`src/rtl/jtag_arb_pkg.sv`:
```
// Shared types and constants for the two-master JTAG pin arbiter.
package jtag_arb_pkg;

  typedef enum logic [1:0] {IDLE, RESET_TAP, GRANT, PARK} arb_state_t;
  typedef logic owner_t;

  localparam logic PARK_TCK = 1'b0;
  localparam logic PARK_TMS = 1'b1;
  localparam logic PARK_TDI = 1'b1;

  // Counter width that never collapses to zero bits for tiny parameters.
  function automatic int cw(input int n);
    return (n > 1) ? $clog2(n) : 1;
  endfunction

  // A tie goes to the master that did not own the pins last.
  function automatic owner_t pick_owner(input logic [1:0] req, input owner_t last);
    if (&req) return ~last;
    return req[1];
  endfunction

  function automatic logic [1:0] onehot(input owner_t o);
    return o ? 2'b10 : 2'b01;
  endfunction

endpackage

```
`src/rtl/jtag_port_arbiter_if.sv`:
```
// Master-side request/grant and pin signals of the JTAG port arbiter.
interface jtag_port_arbiter_if;
  logic [1:0] i_req;
  logic [1:0] o_gnt;
  logic [1:0] o_revoke;
  logic       i_tck0, i_tdi0, i_tms0;
  logic       i_tck1, i_tdi1, i_tms1;
  logic       o_tdo0, o_tdo1;
  logic       o_tck, o_tdi, o_tms;
  logic       i_tdo;
  logic       o_busy;

  modport slave (
    input  i_req, i_tck0, i_tdi0, i_tms0, i_tck1, i_tdi1, i_tms1, i_tdo,
    output o_gnt, o_revoke, o_tdo0, o_tdo1, o_tck, o_tdi, o_tms, o_busy
  );

  modport master (
    output i_req, i_tck0, i_tdi0, i_tms0, i_tck1, i_tdi1, i_tms1, i_tdo,
    input  o_gnt, o_revoke, o_tdo0, o_tdo1, o_tck, o_tdi, o_tms, o_busy
  );
endinterface

```
`src/rtl/jtag_tlr_sequencer.sv`:
```
// Generates the Test-Logic-Reset burst: TLR_CYCLES TCK periods with TMS=1,
// starting low and ending with one extra low half-period.
module jtag_tlr_sequencer
  import jtag_arb_pkg::*;
#(
  parameter int TCK_HALF   = 25,
  parameter int TLR_CYCLES = 5
) (
  input  logic clk_i,
  input  logic rst_ni,
  input  logic start_i,
  output logic done_o,
  output logic tck_o,
  output logic tms_o,
  output logic tdi_o
);

  localparam int HW = cw(TCK_HALF);
  localparam int EW = cw(TLR_CYCLES + 1);
  localparam logic [HW-1:0] HALF_LAST = HW'(TCK_HALF - 1);
  localparam logic [EW-1:0] EDGES     = EW'(TLR_CYCLES);

  logic          active_q;
  logic [HW-1:0] hcnt_q;
  logic [EW-1:0] ecnt_q;
  logic          tck_q;
  logic          done_q;

  always_ff @(posedge clk_i or negedge rst_ni) begin
    if (!rst_ni) begin
      active_q <= 1'b0;
      hcnt_q   <= '0;
      ecnt_q   <= '0;
      tck_q    <= PARK_TCK;
      done_q   <= 1'b0;
    end else begin
      done_q <= 1'b0;
      if (start_i) begin
        active_q <= 1'b1;
        hcnt_q   <= '0;
        ecnt_q   <= '0;
        tck_q    <= 1'b0;
      end else if (active_q) begin
        if (hcnt_q == HALF_LAST) begin
          hcnt_q <= '0;
          if (tck_q) begin
            tck_q <= 1'b0;
          end else if (ecnt_q == EDGES) begin
            // Final low half finished after the last rising edge.
            active_q <= 1'b0;
            done_q   <= 1'b1;
          end else begin
            tck_q  <= 1'b1;
            ecnt_q <= ecnt_q + 1'b1;
          end
        end else begin
          hcnt_q <= hcnt_q + 1'b1;
        end
      end
    end
  end

  assign done_o = done_q;
  assign tck_o  = tck_q;
  assign tms_o  = PARK_TMS;
  assign tdi_o  = PARK_TDI;

endmodule

```
`src/rtl/jtag_port_arbiter.sv`:
```
// Round-robin owner of the external JTAG pins for two masters, with a TAP
// reset burst before every grant and idle-owner revocation.
module jtag_port_arbiter
  import jtag_arb_pkg::*;
#(
  parameter int TCK_HALF     = 25,
  parameter int TLR_CYCLES   = 5,
  parameter int IDLE_TIMEOUT = 50000
) (
  input logic               i_clk,
  input logic               i_reset_n,
  jtag_port_arbiter_if.slave bus
);

  localparam int TW = cw(IDLE_TIMEOUT + 1);
  localparam logic [TW-1:0] TO_MAX = TW'(IDLE_TIMEOUT);

  arb_state_t    state_q;
  owner_t        tgt_q, last_q;
  logic [1:0]    gnt_q, rev_q;
  logic          busy_q;
  logic          tck_q, tms_q, tdi_q;
  logic [TW-1:0] to_q;
  logic          tckp_q;

  logic seq_start, seq_done, seq_tck, seq_tms, seq_tdi;
  logic own_req, oth_req, own_tck, own_tms, own_tdi, timeout_hit;

  assign seq_start = (state_q == IDLE) && (|bus.i_req);
  assign own_req   = bus.i_req[tgt_q];
  assign oth_req   = bus.i_req[~tgt_q];
  assign own_tck   = tgt_q ? bus.i_tck1 : bus.i_tck0;
  assign own_tms   = tgt_q ? bus.i_tms1 : bus.i_tms0;
  assign own_tdi   = tgt_q ? bus.i_tdi1 : bus.i_tdi0;
  assign timeout_hit = (IDLE_TIMEOUT != 0) && (to_q == TO_MAX) && oth_req;

  jtag_tlr_sequencer #(.TCK_HALF(TCK_HALF), .TLR_CYCLES(TLR_CYCLES)) u_tlr (
    .clk_i   (i_clk),
    .rst_ni  (i_reset_n),
    .start_i (seq_start),
    .done_o  (seq_done),
    .tck_o   (seq_tck),
    .tms_o   (seq_tms),
    .tdi_o   (seq_tdi)
  );

  always_ff @(posedge i_clk or negedge i_reset_n) begin
    if (!i_reset_n) begin
      state_q <= IDLE;
      tgt_q   <= 1'b0;
      last_q  <= 1'b1;
      gnt_q   <= '0;
      rev_q   <= '0;
      busy_q  <= 1'b0;
      tck_q   <= PARK_TCK;
      tms_q   <= PARK_TMS;
      tdi_q   <= PARK_TDI;
      to_q    <= '0;
      tckp_q  <= 1'b0;
    end else begin
      rev_q <= '0;
      unique case (state_q)
        IDLE: begin
          tck_q <= PARK_TCK;
          tms_q <= PARK_TMS;
          tdi_q <= PARK_TDI;
          if (|bus.i_req) begin
            tgt_q   <= pick_owner(bus.i_req, last_q);
            state_q <= RESET_TAP;
            busy_q  <= 1'b1;
          end
        end
        RESET_TAP: begin
          tck_q <= seq_tck;
          tms_q <= seq_tms;
          tdi_q <= seq_tdi;
          if (seq_done) begin
            if (own_req) begin
              state_q <= GRANT;
              gnt_q   <= onehot(tgt_q);
              last_q  <= tgt_q;
              to_q    <= '0;
              tckp_q  <= own_tck;
            end else begin
              state_q <= IDLE;
              busy_q  <= 1'b0;
            end
          end
        end
        GRANT: begin
          tck_q  <= own_tck;
          tms_q  <= own_tms;
          tdi_q  <= own_tdi;
          tckp_q <= own_tck;
          // Release wins over a coincident timeout: no revoke pulse then.
          if (!own_req || timeout_hit) begin
            state_q <= PARK;
            gnt_q   <= '0;
            tck_q   <= PARK_TCK;
            tms_q   <= PARK_TMS;
            tdi_q   <= PARK_TDI;
            if (own_req) rev_q[tgt_q] <= 1'b1;
          end else if (own_tck != tckp_q) begin
            to_q <= '0;
          end else if (to_q != TO_MAX) begin
            to_q <= to_q + 1'b1;
          end
        end
        PARK: begin
          tck_q   <= PARK_TCK;
          tms_q   <= PARK_TMS;
          tdi_q   <= PARK_TDI;
          state_q <= IDLE;
          busy_q  <= 1'b0;
        end
        default: begin
          state_q <= IDLE;
          busy_q  <= 1'b0;
          gnt_q   <= '0;
        end
      endcase
    end
  end

  assign bus.o_gnt    = gnt_q;
  assign bus.o_revoke = rev_q;
  assign bus.o_busy   = busy_q;
  assign bus.o_tck    = tck_q;
  assign bus.o_tms    = tms_q;
  assign bus.o_tdi    = tdi_q;
  assign bus.o_tdo0   = gnt_q[0] ? bus.i_tdo : 1'b1;
  assign bus.o_tdo1   = gnt_q[1] ? bus.i_tdo : 1'b1;

endmodule

```
`src/flat_wrapper.sv`:
```
// flat-port wrapper written by rule: the top's interface ports become plain ports
module jtag_port_arbiter_flat import jtag_arb_pkg::*;
#(
  parameter int TCK_HALF     = 25,
  parameter int TLR_CYCLES   = 5,
  parameter int IDLE_TIMEOUT = 50000
)
  (i_clk, i_reset_n, bus_i_req, bus_i_tck0, bus_i_tdi0, bus_i_tms0, bus_i_tck1, bus_i_tdi1, bus_i_tms1, bus_i_tdo, bus_o_gnt, bus_o_revoke, bus_o_tdo0, bus_o_tdo1, bus_o_tck, bus_o_tdi, bus_o_tms, bus_o_busy);
  jtag_port_arbiter_if bus_i ();
  input logic i_clk;
  input logic i_reset_n;
  input wire logic [$bits(bus_i.i_req)-1:0] bus_i_req;
  input wire logic [$bits(bus_i.i_tck0)-1:0] bus_i_tck0;
  input wire logic [$bits(bus_i.i_tdi0)-1:0] bus_i_tdi0;
  input wire logic [$bits(bus_i.i_tms0)-1:0] bus_i_tms0;
  input wire logic [$bits(bus_i.i_tck1)-1:0] bus_i_tck1;
  input wire logic [$bits(bus_i.i_tdi1)-1:0] bus_i_tdi1;
  input wire logic [$bits(bus_i.i_tms1)-1:0] bus_i_tms1;
  input wire logic [$bits(bus_i.i_tdo)-1:0] bus_i_tdo;
  output wire logic [$bits(bus_i.o_gnt)-1:0] bus_o_gnt;
  output wire logic [$bits(bus_i.o_revoke)-1:0] bus_o_revoke;
  output wire logic [$bits(bus_i.o_tdo0)-1:0] bus_o_tdo0;
  output wire logic [$bits(bus_i.o_tdo1)-1:0] bus_o_tdo1;
  output wire logic [$bits(bus_i.o_tck)-1:0] bus_o_tck;
  output wire logic [$bits(bus_i.o_tdi)-1:0] bus_o_tdi;
  output wire logic [$bits(bus_i.o_tms)-1:0] bus_o_tms;
  output wire logic [$bits(bus_i.o_busy)-1:0] bus_o_busy;
  assign bus_i.i_req = bus_i_req;
  assign bus_i.i_tck0 = bus_i_tck0;
  assign bus_i.i_tdi0 = bus_i_tdi0;
  assign bus_i.i_tms0 = bus_i_tms0;
  assign bus_i.i_tck1 = bus_i_tck1;
  assign bus_i.i_tdi1 = bus_i_tdi1;
  assign bus_i.i_tms1 = bus_i_tms1;
  assign bus_i.i_tdo = bus_i_tdo;
  assign bus_o_gnt = bus_i.o_gnt;
  assign bus_o_revoke = bus_i.o_revoke;
  assign bus_o_tdo0 = bus_i.o_tdo0;
  assign bus_o_tdo1 = bus_i.o_tdo1;
  assign bus_o_tck = bus_i.o_tck;
  assign bus_o_tdi = bus_i.o_tdi;
  assign bus_o_tms = bus_i.o_tms;
  assign bus_o_busy = bus_i.o_busy;
  jtag_port_arbiter #(.TCK_HALF(TCK_HALF), .TLR_CYCLES(TLR_CYCLES), .IDLE_TIMEOUT(IDLE_TIMEOUT)) u_core (.i_clk(i_clk), .i_reset_n(i_reset_n), .bus(bus_i));
endmodule
```
`config.mk`:
```
export PLATFORM = ihp-sg13g2
export DESIGN_NAME = jtag_port_arbiter_flat
export DESIGN_NICKNAME = d
export VERILOG_FILES = /design/src/rtl/jtag_arb_pkg.sv /design/src/rtl/jtag_port_arbiter_if.sv /design/src/rtl/jtag_tlr_sequencer.sv /design/src/rtl/jtag_port_arbiter.sv /design/src/flat_wrapper.sv
export SDC_FILE = /design/constraint.sdc
export NUM_CORES = 1
export LEC_CHECK = 0
export ABC_AREA = 1
export BUFFER_PORTS_ARGS = -buffer_cell sg13g2_buf_4
export CORE_MARGIN = 24
export CORE_UTILIZATION = 30
export CTS_CLUSTER_SIZE = 7
export DETAILED_ROUTE_END_ITERATION = 8
export GPL_TIMING_DRIVEN = 0
export HOLD_SLACK_MARGIN = 0.03
export PLACE_DENSITY = 0.5
export SLEW_MARGIN = 20
export SYNTH_ARGS = -nofsm -noshare
export SYNTH_HDL_FRONTEND = slang
export SYNTH_SLANG_ARGS = --single-unit
```
`constraint.sdc`:
```
create_clock -name i_clk -period 1.75 [get_ports i_clk]
set_input_delay 0.175 -clock i_clk [delete_from_list [all_inputs] [get_ports i_clk]]
set_output_delay 0.175 -clock i_clk [all_outputs]
set_load 0.02 [all_outputs]
```
==> run summary, run 1 <==
In this run, the clock network consumes 15.1% of the power. The congestion estimate from routability-driven global placement came to 0.528. The layout cell share with drive strength beyond 1 is 20.4%.

Sequential cells account for 59.2% of the total power. The maximum single-stage delay on the critical path came out at 200 ps. Power comes to 2.62 mW.

Dividing the detail-routed wire length by the instance count gives 21.0 um. Smallest setup slack after layout: 196 ps. The max-fanout violation count was 0. Combinational logic is responsible for 25.7% of the overall power. In this run the most used layer during global routing was Metal2. Non-filler instance count after layout: 304. The endpoint identified for the worst register-to-register timing path is u_core.to_q[9]. The via count of the first global-routing pass was 1787. For this floorplan the total number of well-tap instances is 0.

After clock tree synthesis, the clock-pin slew on the worst setup and hold paths is 40 ps. The tree is rooted in a sg13g2_buf_4. The number of buffer cells added on primary ports works out to 20. In this run, placement finished with an instance count of 291. Timing-limited maximum frequency: 644 MHz. The placed instance area came out at 4190 um^2. The startpoint type of the worst setup path is a flip-flop.

The largest total area in the synthesized netlist belongs to sg13g2_dfrbpq_1. Cell internal power was estimated by the tool at 1.95 mW. Warning count from the yosys run: 1. Setup repair after global routing left no endpoint under its margin.

Clock latency on the worst-skew pair, taken at its later pin, is 230 ps. The sequential share of the synthesized area is 51.0%, and the total non-filler cell area in the finished layout is 4360 um^2. Measured in cells, the most critical reg-to-reg path has a length of 13. The signal on the critical path passes through buf_8 > buf_2 > inv_2 > nand2_1 > nand2_1 > nand2b_1 > nor2b_2 > a21oi_2 > nand2_2 > buf_1 > inv_1 > a21oi_1 > nor2b_2.

The total of max-cap violations was 0. The floorplan step defined a core boundary enclosing 12400 um^2. The tools report the global-route total usage across every layer as 3.67%. The clock net in this run drives a total of 40 sinks. The number of cell rows is 29, and the maximum count of clock buffers along a single path is 2.

From bottom edge to top edge, the die measures 161 um. TritonCTS built the clock tree. VDD sags by at most 9.16 mV. Pin count of the biggest net entering global routing: 9. The initial standard-cell utilization of the core came out at 31.0%. The worst hold path belongs to the class in -> reg. Broken down by cell family, the worst path's largest delay share belongs to simple AND/OR/NAND/NOR gates. Iteration-0 DRC count of the detailed router: 75. The most common cell in the synthesized netlist is sg13g2_inv_1.

The logs give 10.8 mm for the first-pass GRT wire length and 24 for the number of library cell types mapped by synthesis. The run gives 4 as the number of detailed-routing iterations run before antenna repair. The power density relative to cell area came out at 601 nW/um^2. Global routing used 6.16% of the available Metal3 tracks. For the total length of routed wires, the log shows 6.37 mm. TritonCTS created 9 clock buffers. The fraction of Metal2 tracks used by global routing was 8.82%; the final setup violation count was 0. The required time of the worst setup path was 1860 ps; the post-detailed-route DRC marker count was 0. Before CTS, the worst setup slack after placement is -69.7 ps. The number of antenna violations at the first check in global routing is 0. The critical path start-end classification is reg -> reg. The fraction of the cycle the final worst path needs was 88.8%. The depth of the worst hold-timing path came out at 3. For this run, the leading register cell type out of synthesis is sg13g2_dfrbpq_1. The H-tree depth was 3.

For the via count of the routed design, the log shows 1701. The setup check on the worst reg-to-reg path leaves a slack of 200 ps. In the post-synthesis netlist, the biggest area contributors are sg13g2_dfrbpq_1 (51%), sg13g2_nor2_1 (7.2%), sg13g2_nand2_1 (6.6%). The final number of hold-violating endpoints is 0, and the core utilization of the finished layout is 35.3%. The worst pin sits at a relative slew slack of 90.2%. In this run the worst path has a maximum fanout of 8. In this run the critical register-to-register path is launched from u_core.tgt_q.

Hold repair after CTS inserted 0 buffers. The commonest cells after synthesis are sg13g2_inv_1 (42), sg13g2_dfrbpq_1 (40), sg13g2_nor2_1 (38), sg13g2_nand2_1 (35), sg13g2_nor3_1 (15). In this run the static leakage power is 514 nW. The logs give 0 for the remaining global-route overflow and 0 for the final antenna diode count. The path with the worst hold slack has its endpoint at u_core.bus.o_revoke[0].

Global routing consumed, on the Metal4 layer, 0% of the routing resources. For the final net count, the log shows 317. Measured along the x axis, the die boundary spans 161 um. Clock skew on the completed layout was measured at 4.10 ps. The logs give 0 for the count of antenna-violating nets left after detailed routing and 4.93 mm for the placed wire-length estimate. The layout-stage area growth over the synthesis result works out to 13.6%. Using the TritonRoute via totals, the vias-per-cell ratio works out to 5.60. The tools report the kind of capture point of the worst setup path as a flip-flop. The number of buffers and inverters on the critical path is 5. The die covers 26000 um^2. When the netlist entered floorplanning its net count stood at 273. The run gives 0 as the number of pins with negative max-slew slack in the final report.

The cell with the biggest individual delay on the critical path is sg13g2_dfrbpq_1. Counting I/O delays and the setup requirement, the final critical path takes 1550 ps. The net load switching power is 0.666 mW.

21 I/O pins were placed. The critical path arrival is 1670 ps. The fraction of synthesized cell area taken by the top area cell type was 51.0%; the total standard cell area after synthesis was 3840 um^2. For the pin with the worst max-slew slack, the measured transition is 245 ps. The run finished with clean final reports. The startpoint identified for the worst hold timing path is bus_i_req[0].

In this run switching power makes up 25.4% of total power. The average instance in the mapped netlist occupies 14.7 um^2. The tools report the cell count after synthesis as 262. After synthesis the netlist holds a flip-flop and latch count of 40.
## kinds of logic after synthesis
kind of cell,count (synthesis),synth area share [%]
compound gates,30,7.42
flops,40,51.0
buf+inv,48,8.41
simple gates,144,33.1
## how the worst max path moves through the flow
stage	start	to	slack (ps)	depth (start not counted)
2_1_floorplan	u_core.tgt_q	u_core.to_q[12]	540	11
3_3_place_gp	bus_i_req[0]	u_core.to_q[13]	300	11
3_5_place_dp	u_core.tgt_q	u_core.to_q[13]	-70	13
4_1_cts	u_core.tgt_q	u_core.to_q[10]	30	13
5_1_grt	u_core.tgt_q	u_core.to_q[4]	1	14
6_report	u_core.tgt_q	u_core.to_q[9]	200	13
## worst reg2reg max path, stage by stage (launching register included)
cell and delay, ps:
sg13g2_dfrbpq_1 200, sg13g2_buf_8 80, sg13g2_buf_2 110, sg13g2_inv_2 60
sg13g2_nand2_1 50, sg13g2_nand2_1 70, sg13g2_nand2b_1 50, sg13g2_nor2b_2 200
sg13g2_a21oi_2 110, sg13g2_nand2_2 80, sg13g2_buf_1 130, sg13g2_inv_1 100
sg13g2_a21oi_1 90, sg13g2_nor2b_2 110
## layer usage
metal / wire [um] / vias up
Metal3: 3040 / 20
Metal4: 105 / 0
Metal5: 0 / -
Metal2: 3230 / 736
Metal1: - / 945
## per-stage QoR
stage	setup TNS, ps	hold WS [ps]
detailed placement	-500	279
floorplan	0	262
global route	0	103
CTS	0	111
global placement	0	276
finish	0	128
## power groups by stage
stage                     Combinational, mW  Sequential, mW  Clock (mW)
after floorplan                       0.465            1.56           0
after global placement                0.633            1.57           0
after detailed placement              0.654            1.57           0
after CTS                             0.671            1.55       0.412
after global routing                  0.768            1.57       0.447
final                                 0.674            1.55       0.395
## cell usage in the layout (no fill, tap or decap), types with 5 or more instances in the layout
cell type         n
sg13g2_nor2_2     6
sg13g2_nor2b_1    7
sg13g2_inv_1     42
sg13g2_nand2_1   35
sg13g2_nor3_1    15
sg13g2_nor2b_2    5
sg13g2_nor3_2     6
sg13g2_dfrbpq_1  40
sg13g2_o21ai_1   14
sg13g2_nand2_2    6
sg13g2_nand3_1   13
sg13g2_buf_1     10
sg13g2_nor2_1    38
sg13g2_buf_4     29
sg13g2_a21oi_1   13
## state kept, by name, indices dropped and copies added (netlist names)
signal and flops:
u_core.u_tlr.ecnt_q 3, u_core.bus.o_tck 1, u_core.bus.o_busy 1, u_core.to_q 16, u_core.state_q 2, u_core.u_tlr.done_o 1
u_core.bus.o_tdi 1, u_core.u_tlr.active_q 1, u_core.last_q 1, u_core.tckp_q 1, u_core.tgt_q 1, u_core.u_tlr.tck_o 1
u_core.bus.o_gnt 2, u_core.bus.o_tms 1, u_core.bus.o_revoke 2, u_core.u_tlr.hcnt_q 5
## final cells by class
type,instances,area [um^2]
fillers,822,8010
flip-flops and latches,40,1960
multi-input cells,174,1560
repair buffers,33,390
inverters,44,243
clock buffers,9,131
plain buffers,4,79.8
## what timing repair did
action,in CTS,in global routing
gates resized for setup,1,2
endpoints found under the setup margin,10,13
pin swaps,1,1
hold endpoints to repair,0,0
setup buffers,2,2
Power figures use the tool's default switching activity.
==> run 2, diff against run 1 <==
--- a/config.mk
+++ b/config.mk
@@ -5,7 +5,7 @@
 export SDC_FILE = /design/constraint.sdc
 export NUM_CORES = 1
 export LEC_CHECK = 0
-export ABC_AREA = 1
+export ABC_AREA = 0
 export BUFFER_PORTS_ARGS = -buffer_cell sg13g2_buf_4
 export CORE_MARGIN = 24
 export CORE_UTILIZATION = 30
==> run summary, run 2 <==
The tools report the final number of hold-violating endpoints as 0. Setup repair after global routing left no endpoint under its margin. The area growth from synthesis to layout is 12.9%. The number of cell rows is 30, and the first-pass GRT wire length is 12.1 mm. The clock buffer count from CTS came out at 9. Routability-driven placement finished with a final weighted congestion of 0.469. The via count normalized by instance count is 6.38, and the final net count is 313.

The fraction of the cycle the final worst path needs was 89.2%. During tapcell insertion the tool placed 0 well taps. The simple-gate share of the synthesized area came out at 26.4%. On the critical path, the stage with the largest delay is an instance of sg13g2_mux2_2. Counting instances in the post-synthesis netlist gives the leading cell types as sg13g2_dfrbpq_1 (40), sg13g2_inv_1 (30), sg13g2_nand2_1 (20), sg13g2_o21ai_1 (20), sg13g2_nor2_1 (18). The worst-case IR drop observed on VDD is 4.41 mV.

Leaving out fill and tap cells, the most frequent cells in the layout are sg13g2_dfrbpq_1 (40), sg13g2_inv_1 (30), sg13g2_buf_4 (29). Global routing consumed, on the Metal3 layer, 6.67% of the routing resources. The layout cell share with drive strength beyond 1 works out to 14.7%. The logs give 641 MHz for the timing-limited maximum frequency and 34.7% for the core utilization of the finished layout.

The flip-flop count of the largest register, all copies and words added works out to 16. In this run the static leakage power is 554 nW. The number of nets handed over by synthesis was 269. Final hold analysis gives a worst-case slack of 161 ps. Once detailed placement completed, the half-perimeter wirelength came to 5.61 mm.

The H-tree depth is 3. Excluding fillers, the count of instances in the completed layout stands at 300. Detailed routing inserted a total of 1915 vias.

The run gives 40 as the number of sinks handled by clock tree synthesis. For the worst setup path, the data required time is 1840 ps. TritonCTS built the clock tree. The tools report the origin of the worst setup path as u_core.tgt_q. The mean post-synth cell area was 15.6 um^2.

Entering global routing, the biggest net connects 9 pins. The run gives 2.22 mW as the total design power. The launching point of the worst reg2reg path was u_core.tgt_q.

The worst reg-to-reg path cell count is 10. The run gives 0 as the number of antenna violations at the first check in global routing. The tools report the root buffer selected by CTS as sg13g2_buf_4. The total overflow left after global routing is 0. The endpoint identified for the worst register-to-register timing path is u_core.to_q[13].

The floorplan step set the die height to 164 um. In the final layout, the registers with the most flip-flops are u_core.to_q x16, u_core.u_tlr.hcnt_q x5, u_core.u_tlr.ecnt_q x3. Synthesis handed over a netlist of 258 instances. Summing the sequential cell areas from Yosys gives 48.6% of the chip area. The floorplan step defined a die boundary enclosing 26900 um^2. Most common cell after layout, fill and taps aside: sg13g2_dfrbpq_1.

The routed length on Metal3 came out at 3.33 mm. The count of pins on the block boundary is 21, and the number of fillers in the final layout is 860. Once detail routing completed, the nets flagged for antenna violations numbered 0.

The most numerous cell in the Yosys netlist was sg13g2_dfrbpq_1. Buffers placed on the I/O ports in this run total 20. The portion of synthesized area spent on multiplexers is 2.29%. After synthesis, the netlist uses 32 different library cells.

The clock passes through at most 2 buffers. The Metal4 demand-to-capacity share in global routing came out at 0%. The run gives 1660 ps as the critical path arrival. The signal on the critical path passes through buf_8 > buf_2 > mux2_2 > or2_1 > a221oi_1 > buf_2 > buf_8 > buf_2 > nand3_1 > o21ai_1.

Power spread over the standard cell area amounts to 487 nW/um^2. The critical path capture point was u_core.to_q[13]. After floorplanning, the core was sized to cover 13100 um^2. Max-cap violations in this run came to 0. The average wire per standard cell came out at 24.7 um.

For this block, the routed nets add up to 7.40 mm of wire. In the final routing, the length of wire on Metal2 measures 3.99 mm. More flip-flops sit in one register than any other, and that register is u_core.to_q. The flow ran to the end, and the final reports show no timing, DRC or antenna violations. Once the floorplan was initialized, standard cells occupied 30.8% of the core. For the via count of the first global-routing pass, the log shows 1998.

The maximum single-stage delay on the critical path works out to 230 ps. The tools report the fraction of Metal2 tracks used by global routing as 9.41%. In this run, the number of DRC markers left after iteration 0 of detailed routing was 74.

Warning count from the yosys run: 1. In the detailed route, the total length drawn on Metal4 is 77 um. The worst path in the final design needs a cycle of 1560 ps, including I/O delays and setup. The tools report the worst slew margin relative to its limit as 85.2%. Between clock sinks in the finished design, the worst skew comes to 5.14 ps. Of all nets on the critical path, the largest fanout is 8. The number of pins with negative max-slew slack in the final report was 0. The worst hold path belongs to the class in -> reg. Summed over all instances, the cell type with the most area after synthesis is sg13g2_dfrbpq_1. The number of storage elements in the synthesis netlist came out at 40. The clock reaches the later pin of the worst-skew pair after 230 ps. The worst setup path is of the reg -> reg kind. Metal2 is the most crowded layer. After synthesis, the cell types taking the most area are sg13g2_dfrbpq_1 (49%), sg13g2_o21ai_1 (4.5%), sg13g2_inv_1 (4.0%). Global routing used 3.95% of the available tracks across all layers. The synthesized netlist occupies a cell area of 4040 um^2. Largest family of logic cells by synthesized area: simple AND/OR/NAND/NOR gates. In the routed design, unresolved DRC markers number 0. The number of placed instances, taps included, is 290.

STA classifies the critical path endpoint as a flip-flop. After clock tree synthesis, the clock-pin slew on the worst setup and hold paths is 40 ps. The final antenna diode count was 0. The slew of the pin with the lowest slew margin is 372 ps, and the hold-fix buffer count after cts is 0. After Yosys synthesis, XOR and XNOR cells account for 1.44% of the synthesized area. For the number of detailed-routing iterations run before antenna repair, the log shows 4.

After synthesis, the largest area contributor takes up 48.6% of total cell area. In this run the register-to-register setup slack is 190 ps. By instance count, the cell type seen most on the critical path is sg13g2_buf_2. The max-fanout violation count came out at 0. Setup violations remaining at the end of the flow were counted as 0.

The synthesized netlist devotes 14.8% of its cell area to compound gates. From left edge to right edge, the die measures 164 um. Dominant register cell in the synthesized netlist: sg13g2_dfrbpq_1.

STA classifies the critical path startpoint as a flip-flop.
## run 2: cell count changes after synthesis, sizes merged, moves of 5 or more
cell	previous run	this run
a221oi	0	5
a22oi	0	13
and2	3	13
inv	44	30
mux2	0	5
nand2	41	20
nor2	44	19
nor2b	12	4
nor3	21	9
nor4	2	7
o21ai	14	20
or2	0	9
## run 2: timing repair
action / CTS / global route
setup endpoints to repair: 8 / 13
resized for setup: 0 / 3
setup buffers: 1 / 0
## run 2: final cells by class
type                            count  area [um^2]  share of cell area (%)
Buffer                              6         96.2                    2.11
Multi-Input combinational cell    182         1820                    39.9
Clock buffer                        9          131                    2.87
Sequential cell                    40         1960                    43.0
Inverter                           30          163                    3.58
Timing Repair Buffer               33          390                    8.56
## run 2: how the worst min path moves through the flow
stage	startpoint	slack, ps	depth (start not counted)	endpoint
final	bus_i_req[1]	160	3	u_core.bus.o_gnt[1]
after global routing	bus_i_tms1	140	3	u_core.bus.o_tms
after CTS	bus_i_req[1]	150	3	u_core.tgt_q
after detailed placement	u_core.last_q	290	2	u_core.last_q
after global placement	u_core.last_q	290	2	u_core.last_q
after floorplan	i_reset_n	270	0	u_core.bus.o_busy
## run 2: metal layers
metal | vias to the layer above | part of all wire, %
Metal1 | 1015 | -
Metal3 | 16 | 45
Metal2 | 884 | 54
Metal5 | - | 0
Metal4 | 0 | 1.0
## run 2: report_power, final
part / internal, mW / switching, mW
combinational: 0.167 / 0.155
sequential: 1.42 / 0.0860
clock: 0.188 / 0.204
## run 2: critical path: cells and delay by family (launching register included)
kind | cells | cell delay, ps
flip-flops | 1 | 190
multiplexers | 1 | 230
AND/OR/NAND/NOR | 2 | 210
buffers and inverters | 5 | 590
AO/OA/AOI/OAI | 2 | 200
## run 2: logic make-up after synthesis
| family | Yosys count |
|---|---|
| mux | 5 |
| flops | 40 |
| buf+inv | 36 |
| compound gates | 58 |
| xor+xnor | 4 |
| simple gates | 115 |
## run 2: metrics by stage
step | worst slack, ps | area (um^2) | setup TNS, ps
after floorplan | 582 | 4040 | 0
after global placement | 338 | 4330 | 0
after detailed placement | -88.5 | 4410 | -641
after CTS | 10.5 | 4550 | 0
after global routing | 38.5 | 4560 | 0
final | 190 | 4560 | 0
==> run 3, diff against run 2 <==
--- a/config.mk
+++ b/config.mk
@@ -7,6 +7,7 @@
 export LEC_CHECK = 0
 export ABC_AREA = 0
 export BUFFER_PORTS_ARGS = -buffer_cell sg13g2_buf_4
+export CORE_ASPECT_RATIO = 0.9
 export CORE_MARGIN = 24
 export CORE_UTILIZATION = 30
 export CTS_CLUSTER_SIZE = 7
==> run summary, run 3 (same netlist as run 2, synthesis figures left out) <==
The flow ran to the end, and the final reports show no timing, DRC or antenna violations. Flip-flop count of the largest register, all copies and words added: 16. The worst setup path is captured at a flip-flop.

The most critical setup path has its endpoint at u_core.to_q[10]. The critical path start-end classification was reg -> reg. More flip-flops sit in one register than any other, and that register is u_core.to_q. The critical path goes through buf_8 > buf_2 > mux2_2 > or2_1 > a221oi_1 > buf_2 > buf_8 > buf_2 > nand2_1 > a22oi_1. The final number of hold-violating endpoints is 0, and the total of max-cap violations is 0. Total length of routed wires: 7.46 mm.

In this run the count of I/O pins placed on the die edge is 21. The run gives 9 as the pin count of the biggest net entering global routing. The kind of cell with the highest combined delay along the critical path is buffers and inverters.

The total design power came out at 2.21 mW. The later pin in the worst-skew pair is clocked with a latency of 230 ps. Dividing the detail-routed wire length by the instance count gives 24.9 um.

The library cell used most frequently in the layout, excluding fill and tap cells, is sg13g2_dfrbpq_1. The maximum count of clock buffers along a single path was 2; the count of buffering cells on the critical path with inverters included was 5. For the final antenna diode count, the log shows 0. In this run the remaining antenna-violating nets after routing total 0.

The hold-fix buffer count after cts came out at 0. The first TritonRoute pass finished after 4 iterations. The root buffer selected by CTS was sg13g2_buf_4. Setup violations remaining at the end of the flow were counted as 0.

The detailed router placed 1877 vias in this run. For the initial standard-cell utilization of the core, the log shows 31.3%. Summed over all nets, the half-perimeter wirelength after detailed placement is 5.77 mm. In this run the horizontal extent of the chip is 170 um. The run gives 3 as the H-tree depth. For this design the ratio of total power to cell area is 486 nW/um^2. The setup clock skew after layout is 5.03 ps. Counting stages on the worst path, the most repeated cell is sg13g2_buf_2. The layout cell share with drive strength beyond 1 works out to 14.7%. The run gives 0 as the remaining global-route overflow. Timing-limited maximum frequency: 639 MHz. After floorplanning, the core was sized to cover 12900 um^2. The peak supply drop came out at 7.86 mV. The slowest stage of the critical path is the sg13g2_mux2_2 cell.

The net count of the finished layout is 313. The clock-pin slew on the worst setup and hold paths works out to 40 ps. The register-to-register path setup slack came out at 180 ps. The run gives 0 ps as the accumulated negative setup slack. The fraction of the cycle the final worst path needs is 89.4%. From synthesis to final layout, the design area changed by 12.9%.

In this run, the number of DRC markers left after iteration 0 of detailed routing was 115. Origin of the worst setup path: u_core.tgt_q. Setup slack closes at 185 ps. The number of buffer cells added on primary ports is 20. TritonCTS built the clock tree. The first global-routing pass estimated 12.3 mm of wire. The launching point of the worst reg2reg path is u_core.tgt_q.

The number of cells on the worst reg-to-reg path is 10. The design received a total of 0 well taps at floorplan. The largest registers in the layout are u_core.to_q x16, u_core.u_tlr.hcnt_q x5, u_core.u_tlr.ecnt_q x3. The worst path needs 1570 ps of the cycle, external delays included. After detailed routing, the number of remaining DRC violations is 0. The critical path crosses 10 cells after its start point. For the number of sinks handled by clock tree synthesis, the log shows 40. The startpoint type of the worst setup path was a flip-flop. The count of cells in the finished layout, fillers not included, comes to 300. The maximum single-stage delay on the critical path is 230 ps, and the clock buffer count from CTS is 9. The critical path arrival is 1660 ps, and the number of pins with negative max-slew slack in the final report is 0.

Routability-driven placement finished with a final weighted congestion of 0.499. At the pin with the least slew margin, the transition time is 353 ps. OpenSTA, run right after detailed placement, puts the worst setup slack at -68.2 ps. Endpoint of the most critical register-to-register path: u_core.to_q[10]. The leakage component of the power is 539 nW, and the via count of the first global-routing pass is 1970. The max-fanout violation count was 0; the required time of the worst setup path was 1850 ps.

The library cells used most frequently in the layout, excluding fill and tap cells, are sg13g2_dfrbpq_1 (40), sg13g2_inv_1 (30), sg13g2_buf_4 (29). The tools report the worst slew margin relative to its limit as 85.9%. The number of fillers in the final layout was 841; the number of placed instances, taps included was 290.

Hold is met by 152 ps. Path type of the worst min-delay path: in -> reg. Using the TritonRoute via totals, the vias-per-cell ratio works out to 6.26. Peak fanout along the critical path: 8. Setup repair after global routing left no endpoint under its margin.

The tools report the area of the die as 26900 um^2. The depth of the worst hold-timing path works out to 3. Global routing consumed, over all layers together, 4.05% of the routing resources.

Row generation in the floorplan step produced 28 rows. The number of antenna violations at the first check in global routing was 0. Height of the die: 158 um.
[run 3: cell counts in the layout (fill, tap and decap cells not counted)]
No cell type changed its count.
[run 3: cell type report]
class / instances / area [um^2] / area share, %
sequential: 40 / 1960 / 43.0
inverter: 30 / 163 / 3.58
buffer: 6 / 96.2 / 2.11
multi-input combinational: 182 / 1820 / 39.9
timing repair buffer: 33 / 390 / 8.56
clock buffer: 9 / 131 / 2.87
[run 3: through the flow]
| step | instance area, um^2 | util (%) |
|---|---|---|
| global placement | 4330 | 33.5 |
| finish | 4560 | 35.3 |
| global route | 4560 | 35.3 |
| CTS | 4550 | 35.3 |
| detailed placement | 4410 | 34.2 |
| floorplan | 4040 | - |
[run 3: timing repair]
| item | CTS | global route |
|---|---|---|
| endpoints found under the setup margin | 8 | 14 |
| cloned | 0 | 0 |
| resized for setup | 0 | 3 |
| setup buffers | 1 | 0 |
[run 3: report_power, final]
part / switching [mW] / total, mW / internal, mW
Combinational: 0.156 / 0.324 / 0.167
Sequential: 0.0834 / 1.50 / 1.42
Clock: 0.199 / 0.387 / 0.188
Total: 0.439 / 2.21 / 1.77
[run 3: worst min-delay path, stage by stage]
cell and delay [ps]:
sg13g2_buf_4 80, sg13g2_o21ai_1 40, sg13g2_o21ai_1 50
[run 3: worst min-delay path by stage]
stage                  start                   to  slack (ps)
2_1_floorplan      i_reset_n    u_core.bus.o_busy         270
3_3_place_gp   u_core.last_q        u_core.last_q         290
3_5_place_dp   u_core.last_q        u_core.last_q         290
4_1_cts         bus_i_req[1]         u_core.tgt_q         130
5_1_grt         bus_i_req[1]  u_core.bus.o_gnt[1]         130
6_report        bus_i_req[1]         u_core.tgt_q         150
[run 3: layer usage]
layer   track usage, %  vias to the layer above  wire, um
Metal2            9.52                      847      3910
Metal4               0                        0        36
Metal5               0                        -         0
Metal1               -                     1015         -
Metal3            6.97                       15      3510
